--- src/rtl/serial_tx_ctrl_pkg.sv ---
// Shared constants for the 4-bit serial transmitter: word width and FSM state encoding.
package serial_tx_ctrl_pkg;

    localparam int WORD_W    = 4;
    localparam int BIT_CNT_W = 2;
    localparam int GAP_CNT_W = 4;

    typedef logic [2:0] state_t;

    localparam state_t ST_IDLE  = 3'd0;
    localparam state_t ST_START = 3'd1;
    localparam state_t ST_DATA  = 3'd2;
    localparam state_t ST_STOP  = 3'd3;
    localparam state_t ST_GAP   = 3'd4;

endpackage

--- src/rtl/piso_shift4.sv ---
// 4-bit parallel-in/serial-out shift register; load wins over shift, left shift toward bit 3.
module piso_shift4
    import serial_tx_ctrl_pkg::*;
(
    input  logic              clk,
    input  logic              reset_n,
    input  logic              ShiftIn,
    input  logic [WORD_W-1:0] ParallelIn,
    input  logic              load,
    input  logic              ShiftEn,
    output logic              ShiftOut,
    output logic [WORD_W-1:0] RegContent
);

    logic [WORD_W-1:0] content_d;
    logic [WORD_W-1:0] content_q;

    always_comb begin
        content_d = content_q;
        if (load) begin
            content_d = ParallelIn;
        end else if (ShiftEn) begin
            content_d = {content_q[WORD_W-2:0], ShiftIn};
        end
    end

    always_ff @(posedge clk or negedge reset_n) begin
        if (!reset_n) begin
            content_q <= '0;
        end else begin
            content_q <= content_d;
        end
    end

    assign ShiftOut   = content_q[WORD_W-1];
    assign RegContent = content_q;

endmodule

--- src/rtl/serial_tx_ctrl.sv ---
// Framed serial transmitter: start bit, 4 data bits MSB first, stop bit, optional idle gap.
//
// state | meaning
// IDLE  | line high, tx_ready=1, waiting for tx_valid
// START | start bit (line low) for one cycle
// DATA  | four data bits from shift register bit 3, one per cycle
// STOP  | stop bit (line high), tx_done pulse
// GAP   | line high for GAP_CYCLES cycles before returning to IDLE
module serial_tx_ctrl
    import serial_tx_ctrl_pkg::*;
#(
    parameter int unsigned GAP_CYCLES = 0
) (
    input  logic              clk,
    input  logic              reset_n,
    input  logic [WORD_W-1:0] tx_data,
    input  logic              tx_valid,
    output logic              tx_ready,
    output logic              ser_out,
    output logic              ser_frame,
    output logic              tx_done,
    output logic              busy
);

    localparam logic [GAP_CNT_W-1:0] GAP_LOAD =
        (GAP_CYCLES > 0) ? GAP_CNT_W'(GAP_CYCLES - 1) : '0;

    state_t                 state_d,   state_q;
    logic [BIT_CNT_W-1:0]   bit_cnt_d, bit_cnt_q;
    logic [GAP_CNT_W-1:0]   gap_cnt_d, gap_cnt_q;
    logic                   load;
    logic                   shift_en;
    logic [WORD_W-1:0]      reg_content;
    logic                   unused_shift_out;

    always_comb begin
        state_d   = state_q;
        bit_cnt_d = bit_cnt_q;
        gap_cnt_d = gap_cnt_q;
        load      = 1'b0;
        shift_en  = 1'b0;
        case (state_q)
            ST_IDLE: begin
                if (tx_valid) begin
                    load    = 1'b1;
                    state_d = ST_START;
                end
            end
            ST_START: begin
                bit_cnt_d = '0;
                state_d   = ST_DATA;
            end
            ST_DATA: begin
                shift_en  = 1'b1;
                bit_cnt_d = bit_cnt_q + 2'd1;
                if (bit_cnt_q == 2'd3) begin
                    state_d = ST_STOP;
                end
            end
            ST_STOP: begin
                if (GAP_CYCLES > 0) begin
                    gap_cnt_d = GAP_LOAD;
                    state_d   = ST_GAP;
                end else begin
                    state_d = ST_IDLE;
                end
            end
            ST_GAP: begin
                // loaded with GAP_CYCLES-1 so the terminal count lands on the last gap cycle
                if (gap_cnt_q == '0) begin
                    state_d = ST_IDLE;
                end else begin
                    gap_cnt_d = gap_cnt_q - 4'd1;
                end
            end
            default: state_d = ST_IDLE;
        endcase
    end

    always_ff @(posedge clk or negedge reset_n) begin
        if (!reset_n) begin
            state_q   <= ST_IDLE;
            bit_cnt_q <= '0;
            gap_cnt_q <= '0;
        end else begin
            state_q   <= state_d;
            bit_cnt_q <= bit_cnt_d;
            gap_cnt_q <= gap_cnt_d;
        end
    end

    piso_shift4 u_shift (
        .clk        (clk),
        .reset_n    (reset_n),
        .ShiftIn    (1'b0),
        .ParallelIn (tx_data),
        .load       (load),
        .ShiftEn    (shift_en),
        .ShiftOut   (unused_shift_out),
        .RegContent (reg_content)
    );

    always_comb begin
        ser_out   = 1'b1;
        ser_frame = 1'b0;
        tx_done   = 1'b0;
        case (state_q)
            ST_START: ser_out = 1'b0;
            ST_DATA: begin
                ser_out   = reg_content[WORD_W-1];
                ser_frame = 1'b1;
            end
            ST_STOP: tx_done = 1'b1;
            default: ;
        endcase
    end

    assign tx_ready = (state_q == ST_IDLE);
    assign busy     = (state_q != ST_IDLE);

endmodule
--- config.mk ---
export PLATFORM = asap7
export DESIGN_NAME = serial_tx_ctrl
export DESIGN_NICKNAME = d
export VERILOG_FILES = /design/src/rtl/serial_tx_ctrl_pkg.sv /design/src/rtl/piso_shift4.sv /design/src/rtl/serial_tx_ctrl.sv
export SDC_FILE = /design/constraint.sdc
export NUM_CORES = 1
export LEC_CHECK = 0
export ABC_AREA = 0
export BUFFER_PORTS_ARGS = -buffer_cell BUFx4_ASAP7_75t_R
export CAP_MARGIN = 0
export CORE_AREA = 1 1 5.1 5.3
export CORNER = TC
export CTS_BUF_LIST = BUFx16f_ASAP7_75t_R
export DETAILED_ROUTE_END_ITERATION = 7
export DIE_AREA = 0 0 6.1 6.3
export PLACE_DENSITY = 0.77
export SYNTH_ARGS = -nofsm -noshare
export SYNTH_HDL_FRONTEND = slang
export SYNTH_HIERARCHICAL = 1
export SYNTH_MINIMUM_KEEP_SIZE = 0
export SYNTH_SLANG_ARGS = --single-unit
--- constraint.sdc ---
# times in ps, capacitances in fF
create_clock -name clk -period 220 [get_ports clk]
set_input_delay 22 -clock clk [delete_from_list [all_inputs] [get_ports clk]]
set_output_delay 22 -clock clk [all_outputs]
set_load 5 [all_outputs]
=== After elaboration in Yosys (flattened, before gate mapping) ===
Index checks and enable logic that the tools add are counted.

* Flip-flop bits (word level): 13
* Logic and storage cells: 34

* $add $sub $neg: 2
* Equality and inequality tests: 8
* Multiplexer cells: 12
* Bitwise operators: 1
* Reduce and logical (&&, ||, !) cells: 7

{| class="wikitable"
|+ Operators by type and width
! operator !! count
|-
| $pmux 3 s4 || 1
|-
| $mux 3 || 3
|-
| $mux 4 || 2
|-
| $eq 3x2->1 const B || 2
|-
| $ne 2x2->1 const B || 3
|-
| $logic_not 4->1 || 1
|-
| $mux 1 || 4
|-
| $pmux 2 s2 || 1
|-
| $reduce_bool 2->1 || 2
|-
| $sub 4x1->4 const B || 1
|-
| $eq 3x1->1 const B || 1
|-
| $eq 3x3->1 const B || 1
|-
| $logic_not 3->1 || 1
|-
| $reduce_and 3->1 || 1
|-
| $reduce_bool 3->1 || 1
|-
| $add 2x1->2 const B || 1
|-
| $eq 2x2->1 const B || 1
|-
| $pmux 1 s2 || 1
|-
| $reduce_and 2->1 || 1
|-
| $not 1->1 || 1
|}

=== Depth between registers and ports, before layout ===
Gate-level depths: netlist of the first run.

* Depth after elaboration: 4
* Depth in mapped cells: 7
* Mapped depth without buffers: 5

=== Hierarchy ===
The synthesis of the first run kept the hierarchy.

{| class="wikitable"
|+ Modules (own cells, without submodules)
! module !! instances !! cells an instance !! area an instance (um^2) !! sequential area each (um^2)
|-
| serial_tx_ctrl || 1 || 30 || 3.966 || 1.516
|-
| piso_shift4 || 1 || 25 || 3.280 || 1.516
|}

=== Worst setup path before layout of the first run ===
OpenSTA, ideal clock, no wires.

* Path kind: register -> register
* Start: register state_q[0]
* End: register u_shift.content_q[1] (netlist: u_shift/RegContent[1])
* Library setup time: 8.4 ps
* Arrival: 219.1 ps
* Setup slack: -7.5 ps
* Cell stages (with the launch flop): 7
* Path buffers: 2
* Period minus slack after synthesis: 227.5 ps
* Cells stage by stage: DFFASRHQNx1 > BUFx4f > AND2x2 > BUFx6f > NAND2x1 > OA211x2 > AO21x2

* Word-level cells in the longest chain between the ends: 3
* Elaborated cells between the ends (all ways): 6
* Classes of those cells: eq/ne (1); mux (3); reduce/logical (2)

{| class="wikitable"
|+ Ends and longest elaborated chain
! what !! line !! source
|-
| start: declaration || serial_tx_ctrl.sv:28 || <nowiki>state_t state_d, state_q;</nowiki>
|-
| start signal: assignment || serial_tx_ctrl.sv:86 || <nowiki>state_q <= state_d;</nowiki>
|-
| $eq 3x2->1 || n/a ||
|-
| $mux 1 || n/a ||
|-
| via ser_frame || serial_tx_ctrl.sv:20 || <nowiki>output logic ser_frame,</nowiki>
|-
| $reduce_bool 2->1 (no line) || n/a ||
|-
| end signal: assignment || piso_shift4.sv:31 || <nowiki>content_q <= content_d;</nowiki>
|-
| end: declaration || piso_shift4.sv:16 || <nowiki>logic [WORD_W-1:0] content_q;</nowiki>
|}

The timed path passes the listed nets, and every way through them passes these cells.
A chain may end at the register's enable or synchronous reset.

=== Worst setup path in the final report of the first run ===
* Start: register state_q[1]
* End: output port busy

* Word-level cells in the longest chain between the ends: 1

{| class="wikitable"
|+ Ends and longest elaborated chain
! what !! line !! source
|-
| $reduce_bool 3->1 || serial_tx_ctrl.sv:119 || <nowiki>assign busy = (state_q != ST_IDLE);</nowiki>
|-
| end: declaration || serial_tx_ctrl.sv:22 || <nowiki>output logic busy</nowiki>
|}

No other way between the ends.

==> results of run 1 <==
[cell usage in the layout (no fill, tap or decap), drive strengths merged]
cell / instances
AND2: 4
AND3: 3
AND4: 1
AO21: 4
AO22: 1
BUF: 24
DFFASRHQN: 8
INV: 9
NAND2: 3
NOR2: 3
OA21: 3
OA211: 3
OR3: 3
TIEHI: 8
TIELO: 1
XNOR2: 1
XOR2: 1
[what timing repair did]
action | in CTS | in global routing
setup endpoints to repair | 2 | 1
hold buffers | 1 | 0
gates resized for setup | 1 | 0
setup buffers | 3 | 1
endpoints found under the hold margin | 8 | 0
[power breakdown]
group / total (mW) / leakage, nW / switching [mW] / internal [mW]
sequential: 0.0954 / 1.40 / 0.0177 / 0.0777
combinational: 0.262 / 5.67 / 0.113 / 0.149
clock: 0.116 / 1.53 / 0.0222 / 0.0939
[registers in the layout, summed over array words and instances (netlist names)]
signal	count
bit_cnt_q	2
state_q	2
u_shift/RegContent	4
[worst paths after layout]
path | to | slack (ps) | depth (start not counted)
setup / recovery | busy | 5 | 5
hold / removal | bit_cnt_q[1] | 3 | 2
setup reg to reg | u_shift/RegContent[2] | 10 | 5
hold reg to reg | bit_cnt_q[0] | 96 | 3
max in group asynchronous | bit_cnt_q[0] | 203 | 2
min in group clk | u_shift/RegContent[3] | 20 | 2
[worst max-delay path: cells and delay by family (launching register included)]
kind          cells  cell delay [ps]
simple gates      1               18
buf+inv           4               80
flops             1               59
[layout make-up]
cell class              count  area (um2)
clock buffers               3       0.962
fillers                    95        5.47
inverters                   9       0.423
multi-input cells          30        3.19
flip-flops and latches      8        3.03
well taps                  30       0.875
tie cells                   9       0.394
repair buffers             21        2.06
[metal layers]
metal	track usage, %	wire length [um]
M2	8.83	40
M3	8.38	60
M4	2.18	12
M5	3.05	9
M6	0	0
M7	0	0
[metrics by stage]
stage               instance area, um2  hold slack (ps)  std cells
floorplan                         7.52            0.837         60
global placement                  9.48             23.9        102
detailed placement                9.48             23.8        102
CTS                               10.8             3.18        109
global route                      10.9             3.39        110
finish                            10.9             2.56        110
==> flow_summary.toml, run 1 <==
[power]
power_density_nw_per_um2 = 43300
total_power_mw = 0.473
max-vdd-ir-drop_v = 0.0101
leakage_nw = 8.61

[place]
port_buffers = 11
place.gp.congestion = 0.473
dp_hpwl_um = 99.4
preCtsSetupSlack_ps = 14.8

[worst_setup_path]
endpoint_kind = "output pin"
worst-path-max-fanout = 4
worst_ep_arrival_time_ps = 193
startpoint_type = "register"
crit_start = "state_q[1]"
path_class = "reg -> out"
r2r_start = "state_q[0]"
cp.required_ps = 198
max_stage_delay_ps = 59
crit_chain = "BUFx3 > BUFx6f > AND2x4 > INVx1 > BUFx4"
cp_slowest_cell = "DFFASRHQNx1"

[clock_network]
cts_sinks = 8
cts.reportedPaths.clkPinSlew_ps = 7
htreeDepth = 1
cts_tree = "built"
cts_root_buf = "BUFx16f"
cts_made_buffers = 3
cts_buffer_depth = 2
clkLatencyLatePin_ps = 34

[routing]
first_pass_iters = 2
initialDrtViolationCount = 12
drc_errors = 0
wl_um = 122
vias = 551
viasPerCell = 5.01
drtAntennaViolNets = 0
drt-wirelength-per-cell_um = 1.11

[cells_and_area]
fin_nets = 89
syn_to_final_growth_pct = 51.8
drive_above_1_share_pct = 52.5
postLayoutCoreUtil_pct = 66.7
antenna_cells = 0

[yosys]
ys.warnings.count = 33
syn_inst = 54
synth.avg_cell_area_um2 = 0.133
synth_area_um2 = 7.20

[timing]
setup_viol = 0
fin_crit_ps = 215
slew_violations = 0
rsz0062_at_grt = "false"
tightestPinTransition_ps = 45.0
finalCritPeriodShare_pct = 97.8
final_hold_viol_count = 0
setup_ws_ps = 4.78
fmax_mhz = 4650
relSlewSlack_pct = 85.9
tns_ps = 0
skew_ps = 0.843

[floorplan]
die_area_um2 = 38.4
coreArea_um2 = 16.4
initial_utilization_pct = 43.9
die_x_um = 6.10
die_h_um = 6.30
rows = 15
pin_count = 12

[global_routing]
gr-total-overflow = 0
grt_max_degree = 10
grt_first_pass_wirelength_um = 215
grt_pass1_vias = 544
grt_usage_pct = 4.53

[run_status]
status = "complete, no violations"

[hold_path]
hold_class = "in -> async"

[run]
maxCapViolCount = 0
No activity file was read; power rests on OpenSTA's default activity.
==> run 2: changes to the inputs <==
- SETUP_SLACK_MARGIN: unset -> 10.0
==> run 2 against run 1 <==
  * Sequential share of layout area is 0.40 points lower
  * Via count is 0.91% higher
  * Combinational power is 4% higher
  * Register-to-register slack better by 4 ps
  * Maximum frequency is 2.6% higher
  * Clock power hardly changed
  * Global-route usage is 0.098 points higher
  * First-iteration DRC count is 75% lower
  * Routed wire length is 9.0% higher
  * Flip-flop and latch count stayed put
  * Utilization is 0.98 points higher
  * Total power is 2.5% higher
==> flow_summary.toml, run 2 (same netlist as run 1, synthesis figures left out) <==
[run_status]
status = "complete, no violations"

[clock_network]
cts.reportedPaths.clkPinSlew_ps = 7
cts_root_buf = "BUFx16f"
cts_buffer_depth = 2
cts_tree = "built"
clkLatencyLatePin_ps = 34
htreeDepth = 1
cts_made_buffers = 3
cts_sinks = 8

[worst_setup_path]
reg2reg_depth = 5
reg2reg_slack_ps = 14
crit_chain = "INVx1 > OR3x1 > OA21x2 > BUFx6f"
worst_ep_arrival_time_ps = 188
cp.required_ps = 198
path_class = "reg -> out"
worst-path-max-fanout = 4
max_stage_delay_ps = 67
endpoint_kind = "output pin"
cp_slowest_cell = "DFFASRHQNx1"
startpoint_type = "register"

[cells_and_area]
largest_reg_flops = 4
syn_to_final_growth_pct = 54.0
mostFrequentLayoutCells = "8 x DFFASRHQNx1, 8 x TIEHIx1, 8 x BUFx3"
drive_above_1_share_pct = 56.3
antenna_cells = 0
fin_nets = 89

[floorplan]
die_area_um2 = 38.4
initial_utilization_pct = 43.9
die_h_um = 6.30
pin_count = 12
coreArea_um2 = 16.4
rows = 15
die_x_um = 6.10

[power]
switching_share_pct = 32.8
clkPwrFrac_pct = 24.1
leakage_nw = 9.00
total_power_mw = 0.485
power_frac_seq_pct = 19.7
power_density_nw_per_um2 = 43700
power_switching_mw = 0.159
comb_power_share_pct = 56.2
max-vdd-ir-drop_v = 0.00885
intPower_mw = 0.326

[place]
place.gp.congestion = 0.472
dp_hpwl_um = 92.1
port_buffers = 11

[timing]
finalCritPeriodShare_pct = 95.3
skew_ps = 0.932
rsz0062_at_grt = "true"
fmax_mhz = 4770
slew_violations = 0
fin_hold_ws_ps = 2.82
setup_viol = 0
tns_ps = 0
fin_crit_ps = 210
relSlewSlack_pct = 86.2
tightestPinTransition_ps = 44.2
final_hold_viol_count = 0

[global_routing]
grt_pass1_vias = 523
gr-total-overflow = 0
grt_first_pass_wirelength_um = 216
grt_usage_pct = 4.63
grt_max_degree = 10

[routing]
m2_length_um = 50
highest_layer = "M5"
drt-wirelength-per-cell_um = 1.21
first_pass_iters = 2
wl_m3_um = 63
drc_errors = 0
drtAntennaViolNets = 0
wl_um = 133
wl_m4_um = 13
vias = 556
viasPerCell = 5.05
initialDrtViolationCount = 3

[hold_path]
hold_class = "in -> async"

[run]
maxCapViolCount = 0
-- run 2: cell types whose count changed in the layout (fill, tap and decap cells not counted), moves of 2 or more --
cell    before  now
BUFx6f       1    3
BUFx4       10    7
INVx2        0    2
INVx1        8    6
-- run 2: layout make-up --
cell class | instances | area (um2)
clock buffers | 3 | 0.962
fillers | 81 | 5.31
inverters | 9 | 0.467
multi-input cells | 30 | 3.21
flip-flops and latches | 8 | 3.03
well taps | 30 | 0.875
tie cells | 9 | 0.394
repair buffers | 21 | 2.16
-- run 2: worst paths after layout --
| check | to | startpoint |
|---|---|---|
| worst max-delay path | ser_out | state_q[0] |
| worst min-delay path | bit_cnt_q[1] | reset_n |
| worst max register to register | u_shift/RegContent[2] | state_q[0] |
| worst min register to register | bit_cnt_q[0] | state_q[1] |
| max in group asynchronous | u_shift/RegContent[3] | reset_n |
| min in group clk | u_shift/RegContent[1] | tx_data[1] |
-- run 2: critical path: cells and delay by family, from the launching register on --
family / cells / cell delay [ps]
flip-flops: 1 / 67
AND/OR/NAND/NOR: 1 / 29
buffers and inverters: 2 / 38
AO/OA/AOI/OAI: 1 / 19
-- run 2: power by group through the flow --
stage	Sequential, mW	Combinational [mW]	Clock (mW)
2_1_floorplan	0.0940	0.208	0
6_report	0.0957	0.273	0.117
4_1_cts	0.0952	0.260	0.117
5_1_grt	0.0970	0.283	0.119
3_3_place_gp	0.102	0.227	0
3_5_place_dp	0.103	0.228	0
-- run 2: per-layer routing --
metal  vias up  global-route usage [%]
M1         212                       -
M2         296                    9.99
M3          36                    8.38
M4          12                    2.75
M5           0                    1.85
M6           0                       0
M7           -                       0
-- run 2: metrics by stage --
step	setup WS, ps	area, um2	util, %	std cells
CTS	8.91	10.9	66.6	110
global placement	17.8	9.33	56.9	100
floorplan	5.89	7.58	-	60
finish	10.3	11.1	67.6	110
detailed placement	14.6	9.33	56.9	100
global route	5.39	11.1	67.6	110
-- run 2: what timing repair did --
| item | CTS | global route |
|---|---|---|
| hold endpoints to repair | 8 | 0 |
| resized for setup | 2 | 8 |
| setup endpoints to repair | 5 | 7 |
| pin swaps | 0 | 1 |
| setup buffers | 6 | 0 |
| hold buffers | 1 | 0 |
